--- src/rtl/tau_cfg_pkg.sv ---
// Shared configuration constants for the tau datapath blocks.
package TauCfg;
    localparam int DIM     = 2;
    localparam int WORK_BW = 16;
endpackage

--- src/rtl/block_dispatcher_if.sv ---
// Configuration, block-issue and completion signals of the block dispatcher.
interface block_dispatcher_if #(
    parameter int DIM = TauCfg::DIM,
    parameter int WBW = TauCfg::WORK_BW
);
    logic                     cfg_rdy;
    logic                     cfg_ack;
    logic [DIM-1:0][WBW-1:0]  i_bgrid_step;
    logic [DIM-1:0][WBW-1:0]  i_bgrid_end;
    logic                     blk_rdy;
    logic                     blk_ack;
    logic [DIM-1:0][WBW-1:0]  o_bofs;
    logic                     blkdone_dval;
    logic                     done_dval;
    logic                     o_err;

    modport slave (
        input  cfg_rdy, i_bgrid_step, i_bgrid_end, blk_ack, blkdone_dval,
        output cfg_ack, blk_rdy, o_bofs, done_dval, o_err
    );

    modport master (
        output cfg_rdy, i_bgrid_step, i_bgrid_end, blk_ack, blkdone_dval,
        input  cfg_ack, blk_rdy, o_bofs, done_dval, o_err
    );
endinterface

--- src/rtl/block_dispatcher.sv ---
// Walks a block grid odometer-style, issuing offsets under an outstanding-block
// credit limit and signalling completion once every issued block has retired.
module block_dispatcher #(
    parameter int DIM     = TauCfg::DIM,
    parameter int WBW     = TauCfg::WORK_BW,
    parameter int N_OUTST = 4
) (
    input  logic               i_clk,
    input  logic               i_rst,
    block_dispatcher_if.slave  bus
);

    typedef enum logic [1:0] {IDLE, ISSUE, DRAIN} state_t;

    localparam logic [3:0] MAX_OUT = 4'(N_OUTST);

    state_t                   state_q, state_d;
    logic [DIM-1:0][WBW-1:0]  step_q, end_q;
    logic [DIM-1:0][WBW-1:0]  bofs_q, bofs_d, bofs_adv;
    logic [3:0]               cnt_q, cnt_d;
    logic                     blk_rdy_q, blk_rdy_d;
    logic                     done_q, done_d;
    logic                     err_q, err_d;
    logic                     fire, cfg_fire, last_blk;
    logic [WBW:0]             sum;

    assign fire     = blk_rdy_q & bus.blk_ack;
    assign cfg_fire = (state_q == IDLE) & bus.cfg_rdy;

    // Odometer step: the innermost dimension is DIM-1; a carry out of dim 0 marks the last block.
    always_comb begin
        // NOTE: every variable gets a default before any branch so no latch is inferred.
        bofs_adv = bofs_q;
        last_blk = 1'b1;
        sum      = '0;
        for (int i = DIM - 1; i >= 0; i--) begin
            if (last_blk) begin
                sum = {1'b0, bofs_q[i]} + {1'b0, step_q[i]};
                if (sum <= {1'b0, end_q[i]}) begin
                    bofs_adv[i] = sum[WBW-1:0];
                    last_blk    = 1'b0;
                end else begin
                    bofs_adv[i] = '0;
                end
            end
        end
    end

    always_comb begin
        cnt_d = cnt_q;
        err_d = err_q;
        if (fire && !bus.blkdone_dval) begin
            cnt_d = cnt_q + 4'd1;
        end else if (!fire && bus.blkdone_dval) begin
            if (cnt_q == 4'd0) err_d = 1'b1;
            else               cnt_d = cnt_q - 4'd1;
        end
    end

    always_comb begin
        state_d = state_q;
        bofs_d  = bofs_q;
        done_d  = 1'b0;
        case (state_q)
            IDLE: begin
                if (cfg_fire) begin
                    bofs_d  = '0;
                    state_d = ISSUE;
                end
            end
            ISSUE: begin
                if (fire) begin
                    bofs_d = bofs_adv;
                    if (last_blk) state_d = DRAIN;
                end
            end
            DRAIN: begin
                if (cnt_d == 4'd0) begin
                    done_d  = 1'b1;
                    state_d = IDLE;
                end
            end
            default: state_d = IDLE;
        endcase
        blk_rdy_d = (state_d == ISSUE) && (cnt_d < MAX_OUT);
    end

    // NOTE: sequential state uses non-blocking assignments so every register samples pre-edge values.
    always_ff @(posedge i_clk) begin
        if (i_rst) begin
            state_q   <= IDLE;
            bofs_q    <= '0;
            cnt_q     <= '0;
            blk_rdy_q <= 1'b0;
            done_q    <= 1'b0;
            err_q     <= 1'b0;
        end else begin
            state_q   <= state_d;
            bofs_q    <= bofs_d;
            cnt_q     <= cnt_d;
            blk_rdy_q <= blk_rdy_d;
            done_q    <= done_d;
            err_q     <= err_d;
        end
    end

    // NOTE: grid bounds are pure data captured on every accepted config, so they carry no reset.
    always_ff @(posedge i_clk) begin
        if (cfg_fire) begin
            step_q <= bus.i_bgrid_step;
            end_q  <= bus.i_bgrid_end;
        end
    end

    assign bus.cfg_ack   = cfg_fire;
    assign bus.blk_rdy   = blk_rdy_q;
    assign bus.o_bofs    = bofs_q;
    assign bus.done_dval = done_q;
    assign bus.o_err     = err_q;

endmodule

--- src/flat_wrapper.sv ---
// flat-port wrapper written by rule: the top's interface ports become plain ports
module block_dispatcher_flat 
#(
    parameter int DIM     = TauCfg::DIM,
    parameter int WBW     = TauCfg::WORK_BW,
    parameter int N_OUTST = 4
)
  (i_clk, i_rst, bus_cfg_rdy, bus_i_bgrid_step, bus_i_bgrid_end, bus_blk_ack, bus_blkdone_dval, bus_cfg_ack, bus_blk_rdy, bus_o_bofs, bus_done_dval, bus_o_err);
  block_dispatcher_if #(.DIM(DIM), .WBW(WBW)) bus_i ();
  input  logic i_clk;
  input  logic i_rst;
  input wire logic [$bits(bus_i.cfg_rdy)-1:0] bus_cfg_rdy;
  input wire logic [$bits(bus_i.i_bgrid_step)-1:0] bus_i_bgrid_step;
  input wire logic [$bits(bus_i.i_bgrid_end)-1:0] bus_i_bgrid_end;
  input wire logic [$bits(bus_i.blk_ack)-1:0] bus_blk_ack;
  input wire logic [$bits(bus_i.blkdone_dval)-1:0] bus_blkdone_dval;
  output wire logic [$bits(bus_i.cfg_ack)-1:0] bus_cfg_ack;
  output wire logic [$bits(bus_i.blk_rdy)-1:0] bus_blk_rdy;
  output wire logic [$bits(bus_i.o_bofs)-1:0] bus_o_bofs;
  output wire logic [$bits(bus_i.done_dval)-1:0] bus_done_dval;
  output wire logic [$bits(bus_i.o_err)-1:0] bus_o_err;
  assign bus_i.cfg_rdy = bus_cfg_rdy;
  assign bus_i.i_bgrid_step = bus_i_bgrid_step;
  assign bus_i.i_bgrid_end = bus_i_bgrid_end;
  assign bus_i.blk_ack = bus_blk_ack;
  assign bus_i.blkdone_dval = bus_blkdone_dval;
  assign bus_cfg_ack = bus_i.cfg_ack;
  assign bus_blk_rdy = bus_i.blk_rdy;
  assign bus_o_bofs = bus_i.o_bofs;
  assign bus_done_dval = bus_i.done_dval;
  assign bus_o_err = bus_i.o_err;
  block_dispatcher #(.DIM(DIM), .WBW(WBW), .N_OUTST(N_OUTST)) u_core (.i_clk(i_clk), .i_rst(i_rst), .bus(bus_i));
endmodule
--- config.mk ---
export PLATFORM = asap7
export DESIGN_NAME = block_dispatcher_flat
export DESIGN_NICKNAME = d
export VERILOG_FILES = /design/src/rtl/tau_cfg_pkg.sv /design/src/rtl/block_dispatcher_if.sv /design/src/rtl/block_dispatcher.sv /design/src/flat_wrapper.sv
export SDC_FILE = /design/constraint.sdc
export NUM_CORES = 1
export LEC_CHECK = 0
export BUFFER_PORTS_ARGS = -buffer_cell BUFx2_ASAP7_75t_R
export CORE_MARGIN = 1.5
export CORE_UTILIZATION = 60
export CORNER = BC
export DETAILED_ROUTE_END_ITERATION = 8
export PLACE_DENSITY = 0.83
export SLEW_MARGIN = 40
export SYNTH_ARGS = -nofsm -noshare
export SYNTH_HDL_FRONTEND = slang
export SYNTH_SLANG_ARGS = --single-unit
--- constraint.sdc ---
# times in ps, capacitances in fF
create_clock -name i_clk -period 490 [get_ports i_clk]
set_clock_uncertainty 15 [all_clocks]
set_input_delay 122.5 -clock i_clk [delete_from_list [all_inputs] [get_ports i_clk]]
set_output_delay 122.5 -clock i_clk [all_outputs]
set_load 2 [all_outputs]
==> report_table.html <==
<table>
<tr><th>Metric</th><th>Value</th></tr>
<tr><th colspan="2">Run status</th></tr>
<tr><td>Run status</td><td>completed</td></tr>
<tr><th colspan="2">Clocking</th></tr>
<tr><td>Bufs on Longest Clock Path</td><td>2</td></tr>
<tr><td>Sinks on the clock net</td><td>105</td></tr>
<tr><td>CTS tree</td><td>done</td></tr>
<tr><td>CTS H-tree lvls</td><td>3</td></tr>
<tr><td>Reg clk slew, reported paths</td><td>25 ps</td></tr>
<tr><td>Master cell of the clock root buffer</td><td>BUFx4_ASAP7_75t_R</td></tr>
<tr><td>Clock latency on the worst-skew pair</td><td>53 ps</td></tr>
<tr><td>Number of buffers created by CTS</td><td>9</td></tr>
<tr><td>Hold_buf cts</td><td>0</td></tr>
<tr><td>Resized cells post-CTS</td><td>0</td></tr>
<tr><td>Post-CTS setup buffers</td><td>0</td></tr>
<tr><th colspan="2">Logic synthesis</th></tr>
<tr><td>Number of distinct library cells after synthesis</td><td>49</td></tr>
<tr><td>Sequential element share of the synthesized area</td><td>26.5%</td></tr>
<tr><td>Mean Syn Cell Area</td><td>0.124 um^2</td></tr>
<tr><td>Post-synthesis compound-gate area fraction</td><td>25.5%</td></tr>
<tr><td>Cell type contributing the most total cell area after synthesis</td><td>DFFHQNx1_ASAP7_75t_R</td></tr>
<tr><td>Fraction of the mapped netlist area in adder cells</td><td>2.52%</td></tr>
<tr><td>Synthesized cell area</td><td>115 um^2</td></tr>
<tr><td>Number of standard cells after synthesis</td><td>927</td></tr>
<tr><td>Number of warnings reported in the yosys synthesis log</td><td>1</td></tr>
<tr><td>Most used standard cell by instance count after synthesis</td><td>DFFHQNx1_ASAP7_75t_R</td></tr>
<tr><td>Basic-gate share of the synthesized area counting and, or, nand and nor cells</td><td>25.9%</td></tr>
<tr><td>Fraction of synthesis flops using an asynchronous set or reset pin</td><td>0%</td></tr>
<tr><td>Flop and latch count out of synthesis</td><td>105</td></tr>
<tr><td>Most frequent cells after synthesis</td><td>DFFHQNx1_ASAP7_75t_R, AO21x1_ASAP7_75t_R, INVx1_ASAP7_75t_R</td></tr>
<tr><td>Synthesized net count</td><td>998</td></tr>
<tr><td>Fraction of synthesized cell area taken by the top area cell type</td><td>26.5%</td></tr>
<tr><td>Largest family of logic cells by synthesized area</td><td>simple AND/OR/NAND/NOR gates</td></tr>
<tr><td>Post-synthesis share of cell area spent on xor and xnor gates</td><td>12.5%</td></tr>
<tr><td>Cell types occupying the most area after synthesis</td><td>DFFHQNx1_ASAP7_75t_R, AO21x1_ASAP7_75t_R, XNOR2x2_ASAP7_75t_R, AND2x2_ASAP7_75t_R, NOR2x1_ASAP7_75t_R</td></tr>
<tr><td>Synth Flop Type</td><td>DFFHQNx1_ASAP7_75t_R</td></tr>
<tr><th colspan="2">Pwr</th></tr>
<tr><td>Fraction of power spent switching nets</td><td>42.1%</td></tr>
<tr><td>Fraction of power consumed by sequential logic</td><td>30.7%</td></tr>
<tr><td>Leakage Power</td><td>82.2 nW</td></tr>
<tr><td>Largest vdd supply drop</td><td>0.00441 V</td></tr>
<tr><td>Total internal power</td><td>1.30 mW</td></tr>
<tr><td>Switching power summed over all nets</td><td>0.945 mW</td></tr>
<tr><td>Portion of total power attributed to combinational logic</td><td>59.9%</td></tr>
<tr><td>PD cells</td><td>18200 nW/um^2</td></tr>
<tr><td>Clock share of power</td><td>9.4%</td></tr>
<tr><th colspan="2">STA</th></tr>
<tr><td>Final-report setup violation count</td><td>0</td></tr>
<tr><td>Worst slew margin relative to its limit</td><td>49.5%</td></tr>
<tr><td>Minimum clock period</td><td>414 ps</td></tr>
<tr><td>Final hold vios</td><td>0</td></tr>
<tr><td>Final worst path period share</td><td>84.5%</td></tr>
<tr><td>RSZ-0062 raised after global routing</td><td>no</td></tr>
<tr><td>Transition time at the pin with the least slew margin</td><td>162 ps</td></tr>
<tr><td>Max Freq</td><td>2420 MHz</td></tr>
<tr><td>Setup TNS</td><td>0 ps</td></tr>
<tr><td>Number of slew-limit violations in the final report</td><td>0</td></tr>
<tr><th colspan="2">GRT</th></tr>
<tr><td>Maximum number of pins on one net before global-route repair</td><td>58</td></tr>
<tr><td>All-Layer GR Usage</td><td>9.99%</td></tr>
<tr><td>Wire length of the first global-routing pass</td><td>3740 um</td></tr>
<tr><td>Number of global-route vias before repair</td><td>7674</td></tr>
<tr><td>Grt total ovfl</td><td>0</td></tr>
<tr><th colspan="2">Cells and area</th></tr>
<tr><td>Multi-input gate area in the final layout</td><td>76.6 um^2</td></tr>
<tr><td>Reg area</td><td>30.6 um^2</td></tr>
<tr><td>Fraction of final layout cells with drive strength greater than 1</td><td>40.7%</td></tr>
<tr><td>Fin nets</td><td>1065</td></tr>
<tr><td>Total non-filler cell area in the finished layout</td><td>124 um^2</td></tr>
<tr><td>Count of fill cells added during filler insertion</td><td>1013</td></tr>
<tr><td>Non-filler cells in the finished layout</td><td>1099</td></tr>
<tr><td>Count of inserted antenna diode cells</td><td>0</td></tr>
<tr><td>Signed area change from the synthesized netlist to the final layout</td><td>7.12%</td></tr>
<tr><th colspan="2">Floorplanning</th></tr>
<tr><td>Placeable core area</td><td>187 um^2</td></tr>
<tr><td>DIE WIDTH</td><td>16.9 um</td></tr>
<tr><td>Num ports</td><td>105</td></tr>
<tr><td>Initial core utilization</td><td>61.8%</td></tr>
<tr><td>Std cell rows</td><td>50</td></tr>
<tr><td>Die extent in y</td><td>16.9 um</td></tr>
<tr><td>Area of the die</td><td>284 um^2</td></tr>
<tr><th colspan="2">Worst setup path</th></tr>
<tr><td>Cell with the largest stage delay on the worst path</td><td>DFFHQNx1_ASAP7_75t_R</td></tr>
<tr><td>Worst path arrival time</td><td>442 ps</td></tr>
<tr><td>Reg-to-reg endpoint</td><td>u_core.bus.o_bofs[12]</td></tr>
<tr><td>Instance count on the critical path</td><td>13</td></tr>
<tr><td>Most common cell type on the critical path</td><td>OA21x2_ASAP7_75t_R</td></tr>
<tr><td>Worst EP required</td><td>519 ps</td></tr>
<tr><td>Logic depth of the worst register-to-register path</td><td>13</td></tr>
<tr><td>Worst flop-to-flop path startpoint</td><td>u_core.bus.o_bofs[16]</td></tr>
<tr><td>Reg-to-reg slack, setup</td><td>76 ps</td></tr>
<tr><td>Largest delay share family, worst path</td><td>compound AO/OA/AOI/OAI gates</td></tr>
<tr><td>Critical path launch point</td><td>u_core.bus.o_bofs[16]</td></tr>
<tr><td>Buffers &amp; Inverters on Critical Path</td><td>0</td></tr>
<tr><td>Sort of element at the start of the critical path</td><td>flip-flop</td></tr>
<tr><td>Setup crit end</td><td>u_core.bus.o_bofs[12]</td></tr>
<tr><td>WS Path Type</td><td>reg -&gt; reg</td></tr>
<tr><td>Largest fanout on the critical path</td><td>27</td></tr>
<tr><td>Type of destination of the critical path</td><td>flip-flop</td></tr>
<tr><td>Longest individual stage delay on the worst path</td><td>54 ps</td></tr>
<tr><td>Critical Path, Cell by Cell</td><td>NOR2x1 &gt; FAx1 &gt; OA21x2 &gt; OAI22x1 &gt; AO221x2 &gt; XNOR2x2 &gt; XOR2x2 &gt; OA211x2 &gt; AND5x1 &gt; AND3x1 &gt; OA31x2 &gt; OA21x2 &gt; OA21x2</td></tr>
<tr><th colspan="2">Placement</th></tr>
<tr><td>Detailed Place HPWL</td><td>1810 um</td></tr>
<tr><td>Routability-driven placement congestion ratio</td><td>0.574</td></tr>
<tr><td>Buffers added on ports</td><td>104</td></tr>
<tr><td>Post-placement cell area</td><td>122 um^2</td></tr>
<tr><td>Number of cells in the design after placement</td><td>1083</td></tr>
<tr><th colspan="2">Routing</th></tr>
<tr><td>DRT Wirelength</td><td>2380 um</td></tr>
<tr><td>DRT M2 WL</td><td>945 um</td></tr>
<tr><td>Initial DRC Count</td><td>185</td></tr>
<tr><td>Detail-routed via count per cell</td><td>7.81</td></tr>
<tr><td>Final routed wire length divided by cell count</td><td>2.17 um</td></tr>
<tr><td>Antenna Nets Post-Route</td><td>0</td></tr>
<tr><td>Vias</td><td>8586</td></tr>
<tr><td>M3 wire len</td><td>1060 um</td></tr>
<tr><td>M4 wire length</td><td>304 um</td></tr>
<tr><td>First-pass DRT Iterations</td><td>4</td></tr>
<tr><td>DRC</td><td>0</td></tr>
<tr><th colspan="2">Worst hold path</th></tr>
<tr><td>Hold/Removal Path Class</td><td>reg -&gt; reg</td></tr>
<tr><th colspan="2">Run</th></tr>
<tr><td>Max-cap viol count</td><td>0</td></tr>
</table>
[layout by cell type, fill, tap and decap left out, types with 28 or more instances in the layout]
cell type / n
XOR2x2_ASAP7_75t_R: 28
INVx1_ASAP7_75t_R: 77
XNOR2x2_ASAP7_75t_R: 53
NOR2x1_ASAP7_75t_R: 65
AND2x2_ASAP7_75t_R: 72
BUFx2_ASAP7_75t_R: 104
DFFHQNx1_ASAP7_75t_R: 105
AO21x1_ASAP7_75t_R: 99
NAND2x1_ASAP7_75t_R: 50
AND3x1_ASAP7_75t_R: 33
OA21x2_ASAP7_75t_R: 48
[metal layers]
metal	GRT usage (%)	part of all wire, %
M7	0	0
M6	0	0
M5	2.65	3.1
M4	2.59	13
M3	18.4	44
M2	25.0	40
[kinds of logic (layout without fill, tap and decap cells)]
group	Yosys count	in the layout
buf+inv	130	202
compound gates	259	259
flops	105	105
xor+xnor	89	89
fa+ha+maj	21	21
simple gates	323	323
[power groups by stage]
| stage | Combinational, mW | Clock, mW | Sequential (mW) |
|---|---|---|---|
| detailed placement | 1.33 | 0 | 0.702 |
| finish | 1.34 | 0.211 | 0.690 |
| global placement | 1.33 | 0 | 0.701 |
| global route | 1.39 | 0.221 | 0.700 |
| floorplan | 1.31 | 0 | 0.633 |
| CTS | 1.34 | 0.212 | 0.689 |
[through the flow]
step	power (mW)	hold WS, ps	worst slack [ps]	util [%]
2_1_floorplan	1.94	33.1	106	-
3_3_place_gp	2.03	35.4	86.2	65.1
3_5_place_dp	2.03	35.5	80.2	65.1
4_1_cts	2.24	36.3	81.1	66.2
5_1_grt	2.31	39.6	68.3	66.2
6_report	2.24	36.7	76.2	66.2
[how the worst min path moves through the flow]
| stage | from | end | slack [ps] | depth (start not counted) |
|---|---|---|---|---|
| final | u_core.state_q[1] | u_core.bus.done_dval | 37 | 2 |
| after global routing | u_core.end_q[10] | u_core.end_q[10] | 40 | 2 |
| after CTS | u_core.state_q[0] | u_core.state_q[1] | 36 | 2 |
| after detailed placement | u_core.state_q[0] | u_core.state_q[1] | 36 | 2 |
| after global placement | u_core.state_q[0] | u_core.state_q[1] | 35 | 2 |
| after floorplan | u_core.state_q[0] | u_core.state_q[1] | 33 | 2 |
[cell type report]
| cell class | count | area share (%) |
|---|---|---|
| Inverter | 78 | 2.77 |
| Sequential cell | 105 | 24.8 |
| Clock buffer | 11 | 1.19 |
| Tap cell | 100 | 2.36 |
| Timing Repair Buffer | 108 | 6.42 |
| Multi-Input combinational cell | 692 | 62.0 |
| Clock inverter | 5 | 0.437 |
[state kept, by name, summed over array words and instances, names as in the netlist]
signal	flops
u_core.bus.o_bofs	32
u_core.end_q	32
u_core.step_q	32
u_core.cnt_q	4
u_core.state_q	2
u_core.bus.blk_rdy	1
u_core.bus.done_dval	1
u_core.bus.o_err	1
[worst min-delay path, delay by kind of cell, from the launching register on]
family	cells	cell delay (ps)
simple gates	1	15
flops	1	47
buf+inv	1	6
Note: power is estimated with default switching activity, not from simulation.
